File: src/rtl/rpc_dqs_calib_ctrl.sv
// rpc_dqs_calib_ctrl: sweeps the RPC PHY DQS read-capture delay taps,
// runs one training read per tap and centres on the longest passing window.
// Ports:
//   clk_i, rst_i            clock, synchronous active-high reset
//   start_i, expected_i     calibration start pulse and training pattern
//   trn_req_o/ack_i/data_i  training-read handshake to the RPC controller
//   delay_cfg_o             tap code to the PHY delay line
//   busy_o, done_o, error_o status levels
//   win_lo_o, win_hi_o      bounds of the best passing window
module rpc_dqs_calib_ctrl #(
  parameter int DELAY_CFG_WIDTH = 5,
  parameter int PATTERN_WIDTH   = 32,
  parameter int SETTLE_CYCLES   = 8,
  parameter int TIMEOUT_CYCLES  = 1024,
  parameter int DEFAULT_TAP     = 16
) (
  input  logic                       clk_i,
  input  logic                       rst_i,
  input  logic                       start_i,
  input  logic [PATTERN_WIDTH-1:0]   expected_i,
  output logic                       trn_req_o,
  input  logic                       trn_ack_i,
  input  logic [PATTERN_WIDTH-1:0]   trn_data_i,
  output logic [DELAY_CFG_WIDTH-1:0] delay_cfg_o,
  output logic                       busy_o,
  output logic                       done_o,
  output logic                       error_o,
  output logic [DELAY_CFG_WIDTH-1:0] win_lo_o,
  output logic [DELAY_CFG_WIDTH-1:0] win_hi_o
);

  localparam int W  = DELAY_CFG_WIDTH;
  localparam int SW = $clog2(SETTLE_CYCLES + 1);
  localparam int TW = $clog2(TIMEOUT_CYCLES + 1);

  localparam logic [2:0] S_IDLE   = 3'd0;
  localparam logic [2:0] S_SET    = 3'd1;
  localparam logic [2:0] S_SETTLE = 3'd2;
  localparam logic [2:0] S_REQ    = 3'd3;
  localparam logic [2:0] S_EVAL   = 3'd4;
  localparam logic [2:0] S_FINISH = 3'd5;

  localparam logic [W-1:0]  TAP_MAX  = '1;
  localparam logic [W-1:0]  TAP_DEF  = W'(DEFAULT_TAP);
  localparam logic [W-1:0]  TAP_ONE  = W'(1);
  localparam logic [W:0]    LEN_ONE  = (W+1)'(1);
  localparam logic [SW-1:0] SET_LAST = SW'(SETTLE_CYCLES - 1);
  localparam logic [TW-1:0] TO_LAST  = TW'(TIMEOUT_CYCLES - 1);

  logic [2:0]               state;
  logic [W-1:0]             tap;
  logic [SW-1:0]            settle_cnt;
  logic [TW-1:0]            to_cnt;
  logic [PATTERN_WIDTH-1:0] exp_q;
  logic                     pass;
  logic [W:0]               cur_len;
  logic [W:0]               best_len;
  logic [W-1:0]             cur_start;
  logic [W-1:0]             best_start;

  logic [W:0]   len_inc;
  logic [W-1:0] run_start;
  logic [W-1:0] hi_c;
  logic [W:0]   sum_c;

  assign len_inc   = cur_len + LEN_ONE;
  assign run_start = (cur_len == '0) ? tap : cur_start;
  // best_len == 2^W truncates to 0 here; the modular -1 still lands on TAP_MAX
  assign hi_c      = best_start + best_len[W-1:0] - TAP_ONE;
  assign sum_c     = {1'b0, best_start} + {1'b0, hi_c};

  always_ff @(posedge clk_i) begin
    if (rst_i) begin
      state       <= S_IDLE;
      tap         <= '0;
      settle_cnt  <= '0;
      to_cnt      <= '0;
      exp_q       <= '0;
      pass        <= 1'b0;
      cur_len     <= '0;
      best_len    <= '0;
      cur_start   <= '0;
      best_start  <= '0;
      trn_req_o   <= 1'b0;
      delay_cfg_o <= TAP_DEF;
      busy_o      <= 1'b0;
      done_o      <= 1'b0;
      error_o     <= 1'b0;
      win_lo_o    <= '0;
      win_hi_o    <= '0;
    end else begin
      unique case (state)
        S_IDLE: begin
          if (start_i) begin
            exp_q      <= expected_i;
            done_o     <= 1'b0;
            error_o    <= 1'b0;
            cur_len    <= '0;
            best_len   <= '0;
            cur_start  <= '0;
            best_start <= '0;
            tap        <= '0;
            busy_o     <= 1'b1;
            state      <= S_SET;
          end
        end
        S_SET: begin
          delay_cfg_o <= tap;
          settle_cnt  <= '0;
          state       <= S_SETTLE;
        end
        S_SETTLE: begin
          if (settle_cnt == SET_LAST) begin
            trn_req_o <= 1'b1;
            to_cnt    <= '0;
            state     <= S_REQ;
          end else begin
            settle_cnt <= settle_cnt + SW'(1);
          end
        end
        S_REQ: begin
          if (trn_ack_i) begin
            trn_req_o <= 1'b0;
            pass      <= (trn_data_i == exp_q);
            state     <= S_EVAL;
          end else if (to_cnt == TO_LAST) begin
            // a timeout discards any window found so far
            trn_req_o <= 1'b0;
            best_len  <= '0;
            state     <= S_FINISH;
          end else begin
            to_cnt <= to_cnt + TW'(1);
          end
        end
        S_EVAL: begin
          if (pass) begin
            cur_start <= run_start;
            cur_len   <= len_inc;
            if (len_inc > best_len) begin
              best_start <= run_start;
              best_len   <= len_inc;
            end
          end else begin
            cur_len <= '0;
          end
          if (tap == TAP_MAX) begin
            state <= S_FINISH;
          end else begin
            tap   <= tap + TAP_ONE;
            state <= S_SET;
          end
        end
        S_FINISH: begin
          if (best_len != '0) begin
            win_lo_o    <= best_start;
            win_hi_o    <= hi_c;
            delay_cfg_o <= W'(sum_c >> 1);
            error_o     <= 1'b0;
          end else begin
            win_lo_o    <= '0;
            win_hi_o    <= '0;
            delay_cfg_o <= TAP_DEF;
            error_o     <= 1'b1;
          end
          done_o <= 1'b1;
          busy_o <= 1'b0;
          state  <= S_IDLE;
        end
        default: state <= S_IDLE;
      endcase
    end
  end

endmodule

File: config.mk
export PLATFORM = asap7
export DESIGN_NAME = rpc_dqs_calib_ctrl
export DESIGN_NICKNAME = d
export VERILOG_FILES = /design/src/rtl/rpc_dqs_calib_ctrl.sv
export SDC_FILE = /design/constraint.sdc
export NUM_CORES = 1
export LEC_CHECK = 0
export ABC_AREA = 1
export BUFFER_PORTS_ARGS = -buffer_cell BUFx2_ASAP7_75t_R
export CAP_MARGIN = 20
export CORE_MARGIN = 2
export CORE_UTILIZATION = 40
export CORNER = TC
export DETAILED_ROUTE_END_ITERATION = 8
export PLACE_DENSITY = 0.68
export SETUP_SLACK_MARGIN = 10.0
export SYNTH_ARGS = -nofsm -noshare
export SYNTH_HDL_FRONTEND = slang
export SYNTH_SLANG_ARGS = --single-unit
export TNS_END_PERCENT = 1
File: constraint.sdc
# times in ps, capacitances in fF
create_clock -name clk_i -period 500 [get_ports clk_i]
set_clock_uncertainty 15 [all_clocks]
set_input_delay 100 -clock clk_i [delete_from_list [all_inputs] [get_ports clk_i]]
set_output_delay 100 -clock clk_i [all_outputs]
set_load 2 [all_outputs]
==> flow_summary.json, run 1 <==
{
  "status": "finished clean",
  "total_power_uw": 743.5,
  "synth_most_common_cell": "DFFHQNx1",
  "startpoint_type": "register",
  "synth_common_cells": "97 x DFFHQNx1, 77 x NAND2x1, 67 x INVx1",
  "fin_area_um2": 89.97,
  "grt_max_degree": 58,
  "start_util_pct": 40.77,
  "netlist_area_um2": 80.98,
  "cts_num_sinks": 97,
  "synthArstFlopShare_pct": 0,
  "cp.required_ps": 539,
  "final.min_clock_period_ps": 435.1,
  "grt_remaining_overflow": 0,
  "arrival_ps": 474,
  "ctsHoldBuffers": 0,
  "core_um2": 198.6,
  "max-clock-path-buffers": 2,
  "worstSetupPathType": "register to register",
  "groute.usage.overall_pct": 5.833,
  "syn_inst": 605,
  "timing.fmax_ghz": 2.298,
  "cts_setup_buffers": 0,
  "cts_tree": "built",
  "place_congestion": 0.5709,
  "via_per_inst": 6.667,
  "ys.flop_type": "DFFHQNx1",
  "yosysSeqAreaShare_pct": 34.93,
  "root_buffer": "BUFx4",
  "p_per_area_mw_per_mm2": 8263,
  "hold_slack_ps": 38.09,
  "drt_iter0_markers": 82,
  "cts.clk_slew.worst_paths_ps": 29,
  "vias": 5247,
  "max_slew_margin_pct": 55.37,
  "syn_avg_cell_area_um2": 0.1338,
  "port_buffers": 86,
  "post-route-drc-count": 0,
  "place_area_um2": 88.06,
  "synth_warnings": 1,
  "synth_largest_area_cell": "DFFHQNx1",
  "hold_viol": 0,
  "cap_violations": 0,
  "area_growth_pct": 11.11,
  "htree_levels": 3,
  "die_y_um": 18.23,
  "grt_first_pass_wirelength_um": 2499,
  "pin_count": 87,
  "cts_made_buffers": 9,
  "syn_nets": 677,
  "clk_latency_ps": 68,
  "drt_wl_total_um": 1551,
  "die_w_um": 18.23,
  "yosysUniqueCellTypes": 41,
  "routedWlPerCell_um": 1.971,
  "fin_crit_sh_pct": 87.03,
  "yosysTopAreaCellShare_pct": 34.93,
  "slew_viol_final": 0,
  "setup_viol": 0,
  "ant_nets": 0,
  "hold_path.class": "register to register",
  "ir_drop_uv": 2865,
  "setup_tns_ps": 0,
  "die_area_um2": 332.3,
  "drive_gt1_share_pct": 36.60,
  "grt_pass1_vias": 5110,
  "cts_resized": 0,
  "insertedDiodeCount": 0,
  "yosys-top-cells-area": "DFFHQNx1 35%, NAND2x1 8.3%, XOR2x2 8.3%, OA211x2 5.3%, AOI21x1 4.6%",
  "ys_seq_elements": 97,
  "post-dp-hpwl_um": 1257,
  "nFillCells": 966,
  "crit_path_end_kind": "register",
  "rows": 52,
  "worst_pin_slew_ps": 142.8,
  "power.leakage_uw": 0.07641,
  "final_nets": 750,
  "worstPathMaxFanout": 6,
  "drt_pass1_iterations": 4,
  "rsz0062_at_grt": "no"
}
[stage by stage]
stage | utilization (%) | instances | worst slack (ps)
finish | 45.30 | 787 | 64.87
floorplan | - | 605 | 89.82
CTS | 45.30 | 787 | 65.14
global placement | 44.33 | 771 | 72.84
global route | 45.30 | 787 | 38.60
detailed placement | 44.33 | 771 | 66.06
[worst max-delay path, stage by stage (launching register included)]
cell and delay (ps):
DFFHQNx1 81, XOR2x2 49, NOR2x1 14, FAx1 22, INVx1 19, FAx1 87
FAx1 52, NAND2x1 28, NAND2x1 16, OR2x2 26, AOI21x1 11
[logic make-up after synthesis]
group                    synth area share, %
AO/OA/AOI/OAI                          21.80
buffers and inverters                  7.598
flip-flops                             34.93
XOR/XNOR                               9.129
adder cells (fa/ha/maj)                1.008
AND/OR/NAND/NOR                        25.53
[layer usage]
layer | GRT usage [%] | vias up | wire length, um
M4 | 2.796 | 59 | 150
M6 | 0 | 0 | 0
M3 | 11.20 | 241 | 726
M7 | 0 | - | 0
M1 | - | 2136 | -
M5 | 2.547 | 0 | 94
M2 | 12.12 | 2811 | 579
[final timing paths]
check | startpoint | endpoint | slack, ps | cells past startpoint
hold reg to reg | to_cnt[3] | to_cnt[3] | 38 | 1
setup / recovery | best_len[1] | delay_cfg_o[3] | 65 | 10
hold / removal | to_cnt[3] | to_cnt[3] | 38 | 1
setup reg to reg | best_len[1] | delay_cfg_o[3] | 65 | 10
[flip-flops by register name, indices dropped and copies added, names as in the netlist, 5 cells and up]
register / count
best_len: 6
delay_cfg_o: 5
win_lo_o: 5
tap: 5
to_cnt: 11
cur_len: 6
cur_start: 5
win_hi_o: 5
exp_q: 32
best_start: 5
[cell type report]
type                       instances  area (um2)  share of cell area, %
clock buffer                      12       1.531                  1.702
tap                              104       3.033                  3.371
inverter                          75       3.499                  3.889
clock inverter                     4      0.3791                 0.4213
timing repair buffer              89       6.707                  7.454
sequential                        97       28.29                  31.44
multi-input combinational        406       46.54                  51.73
[power by group]
| group | internal (uW) | leakage, uW | switching (uW) |
|---|---|---|---|
| combinational | 133 | 0.0524 | 150 |
| sequential | 287 | 0.0215 | 30.1 |
| clock | 62.3 | 0.00246 | 81.3 |
| total | 482 | 0.0764 | 261 |
[cell usage in the layout (no fill, tap or decap), types with 25 or more instances in the layout]
| cell type | netlist | layout |
|---|---|---|
| XOR2x2 | 42 | 42 |
| OAI21x1 | 25 | 25 |
| BUFx2 | 16 | 86 |
| INVx1 | 67 | 65 |
| NOR2x1 | 33 | 33 |
| NAND2x1 | 77 | 77 |
| AND2x2 | 32 | 32 |
| DFFHQNx1 | 97 | 97 |
| OA211x2 | 37 | 37 |
| AOI21x1 | 32 | 32 |
Power figures use the tool's default switching activity.
==> inputs of run 2 (changes only) <==
Settings changed: ABC_AREA 1 to default.
==> run 2 against run 1 <==
Net effect: total power down 33%; largest cell class unchanged; worst setup slack got worse by 11 ps; cell count decreased by 3.7%; critical endpoint unchanged.
==> flow_summary.json, run 2 <==
{
  "status": "finished clean",
  "yosysSeqAreaShare_pct": 37.14,
  "hold_slack_ps": 44.97,
  "post-dp-hpwl_um": 1199,
  "drt_iter0_markers": 139,
  "worst_r2r_path_depth": 9,
  "grt_max_degree": 68,
  "p_seq_share_pct": 52.3,
  "startpoint_type": "register",
  "power.leakage_uw": 0.07747,
  "hold_viol": 0,
  "p_per_area_mw_per_mm2": 5855,
  "clk_latency_ps": 68,
  "vias": 5304,
  "post-route-drc-count": 0,
  "cts_tree": "built",
  "port_buffers": 86,
  "synth_largest_area_cell": "DFFHQNx1",
  "root_buffer": "BUFx4",
  "synth_warnings": 1,
  "cts_setup_buffers": 0,
  "grt_first_pass_wirelength_um": 2500,
  "setup_tns_ps": 0,
  "die_area_um2": 316.7,
  "ir_drop_uv": 1405,
  "place_congestion": 0.5523,
  "drt_wl_total_um": 1560,
  "cts.clk_slew.worst_paths_ps": 31,
  "fin_area_um2": 85.38,
  "via_per_inst": 6.997,
  "cts_resized": 0,
  "ctsHoldBuffers": 0,
  "r2r_slack_ps": 54,
  "grt_remaining_overflow": 0,
  "endpoint": "delay_cfg_o[3]",
  "cp.required_ps": 551,
  "netlist_area_um2": 76.15,
  "htree_levels": 3,
  "synth_common_cells": "97 x DFFHQNx1, 62 x NAND2x1, 61 x INVx1",
  "dp_cells": 743,
  "syn_avg_cell_area_um2": 0.1302,
  "area_growth_pct": 12.12,
  "fin_cells": 758,
  "final.min_clock_period_ps": 446.4,
  "slew_viol_final": 0,
  "power_frac_comb_pct": 17.9,
  "yosysTopAreaCellShare_pct": 37.14,
  "final_cell_mix": "97 x DFFHQNx1, 86 x BUFx2, 62 x NAND2x1",
  "final_nets": 726,
  "p_sw_share_pct": 27.58,
  "drive_gt1_share_pct": 40.43,
  "worstSetupPathType": "register to register",
  "cts_num_sinks": 97,
  "groute.usage.overall_pct": 5.944,
  "syn_inst": 585,
  "ant_nets": 0,
  "core_um2": 185.2,
  "max-clock-path-buffers": 2,
  "arrival_ps": 497,
  "timing.fmax_ghz": 2.240,
  "rsz0062_at_grt": "no",
  "crit_path_end_kind": "register",
  "hold_path.class": "register to register",
  "largest_register_ff_count": 32,
  "max_slew_margin_pct": 53.02,
  "p_int_uw": 362.0,
  "mostFrequentLayoutCell": "DFFHQNx1",
  "synth_most_common_cell": "DFFHQNx1",
  "yosysUniqueCellTypes": 32,
  "yosys-top-cells-area": "DFFHQNx1 37%, OA211x2 8.7%, XNOR2x2 8.0%, NAND2x1 7.1%, NOR2x1 4.0%",
  "p_clk_share_pct": 29.7,
  "die_w_um": 17.80,
  "max_flop_register": "exp_q",
  "insertedDiodeCount": 0,
  "worstPathMaxFanout": 5,
  "setup_viol": 0,
  "syn_nets": 657,
  "ys.flop_type": "DFFHQNx1",
  "start_util_pct": 41.13,
  "r2r-end": "delay_cfg_o[3]",
  "fin_crit_sh_pct": 89.28,
  "reg_top3": "exp_q: 32 flops, to_cnt: 11 flops",
  "cts_made_buffers": 9,
  "die_y_um": 17.80,
  "drt_pass1_iterations": 4,
  "ys_seq_elements": 97,
  "synthArstFlopShare_pct": 0,
  "hold_start": "delay_cfg_o[1]",
  "grt_pass1_vias": 5079,
  "pin_count": 87,
  "cap_violations": 0,
  "rows": 50,
  "r2r-start": "best_start[2]",
  "routedWlPerCell_um": 2.058,
  "worst_pin_slew_ps": 150.3,
  "p_switching_uw": 137.9,
  "crit_path_start": "best_start[2]",
  "place_area_um2": 83.22
}
==> run 2: cell count changes after synthesis, sizes merged, moves of 10 or more <==
cell and delta:
XOR2 -38, XNOR2 +35, OR3 +30, AOI21 -25, OAI21 -22, OA21 +21
OA211 +20, NAND2 -19, AND2 -14, INV -14, NAND3 -13, AO22 -10
BUF +10
==> run 2: metal layers <==
layer / part of all wire, % / routed length, um / global-route usage (%) / up-vias
M7: 0 / 0 / 0 / -
M6: 0 / 0 / 0 / 0
M5: 5.6 / 87 / 2.560 / 2
M4: 11 / 178 / 3.378 / 73
M3: 45 / 705 / 11.10 / 255
M2: 38 / 588 / 12.21 / 2838
M1: - / - / - / 2136
==> run 2: cell families (layout without fill, tap and decap cells) <==
logic type	Yosys count	after routing	synth area share, %
simple gates	206	206	24.55
compound gates	136	136	20.62
buf+inv	98	171	7.390
flops	97	97	37.14
xor+xnor	43	43	9.056
fa+ha+maj	5	5	1.244
==> run 2: through the flow <==
step | setup slack (ps) | total power [uW] | util [%]
after detailed placement | 52.12 | 361.1 | 44.94
after global routing | 33.78 | 514.8 | 46.11
final | 53.59 | 499.9 | 46.11
after global placement | 58.60 | 360.0 | 44.94
after floorplan | 48.36 | 345.6 | -
after CTS | 49.73 | 502.2 | 46.11
==> run 2: worst max-delay path: stages (launching register included) <==
cell      delay [ps]
DFFHQNx1          76
XNOR2x2           47
FAx1              22
INVx1             20
FAx1              79
FAx1              53
XNOR2x2           37
XNOR2x2           34
AO221x1           28
OA211x2           35
==> run 2: cell type report <==
type | instances | area (um2)
Clock inverter | 4 | 0.5978
Tap cell | 100 | 2.916
Inverter | 61 | 2.668
Sequential cell | 97 | 28.29
Clock buffer | 11 | 1.560
Timing Repair Buffer | 95 | 7.115
Fill cell | 935 | 99.79
Multi-Input combinational cell | 390 | 42.24
==> run 2: worst min-delay path by stage <==
stage	endpoint	slack, ps	depth (start not counted)
after floorplan	delay_cfg_o[1]	41	1
after global placement	delay_cfg_o[1]	44	1
after detailed placement	delay_cfg_o[2]	45	1
after CTS	exp_q[15]	42	2
after global routing	exp_q[1]	39	2
final	delay_cfg_o[1]	45	1
==> run 2: power by group through the flow <==
stage,Sequential [uW],Combinational (uW),Clock (uW)
6_report,262,89.7,149
4_1_cts,262,89.8,151
3_3_place_gp,271,88.6,0
2_1_floorplan,269,76.9,0
5_1_grt,263,94.3,158
3_5_place_dp,272,89.5,0
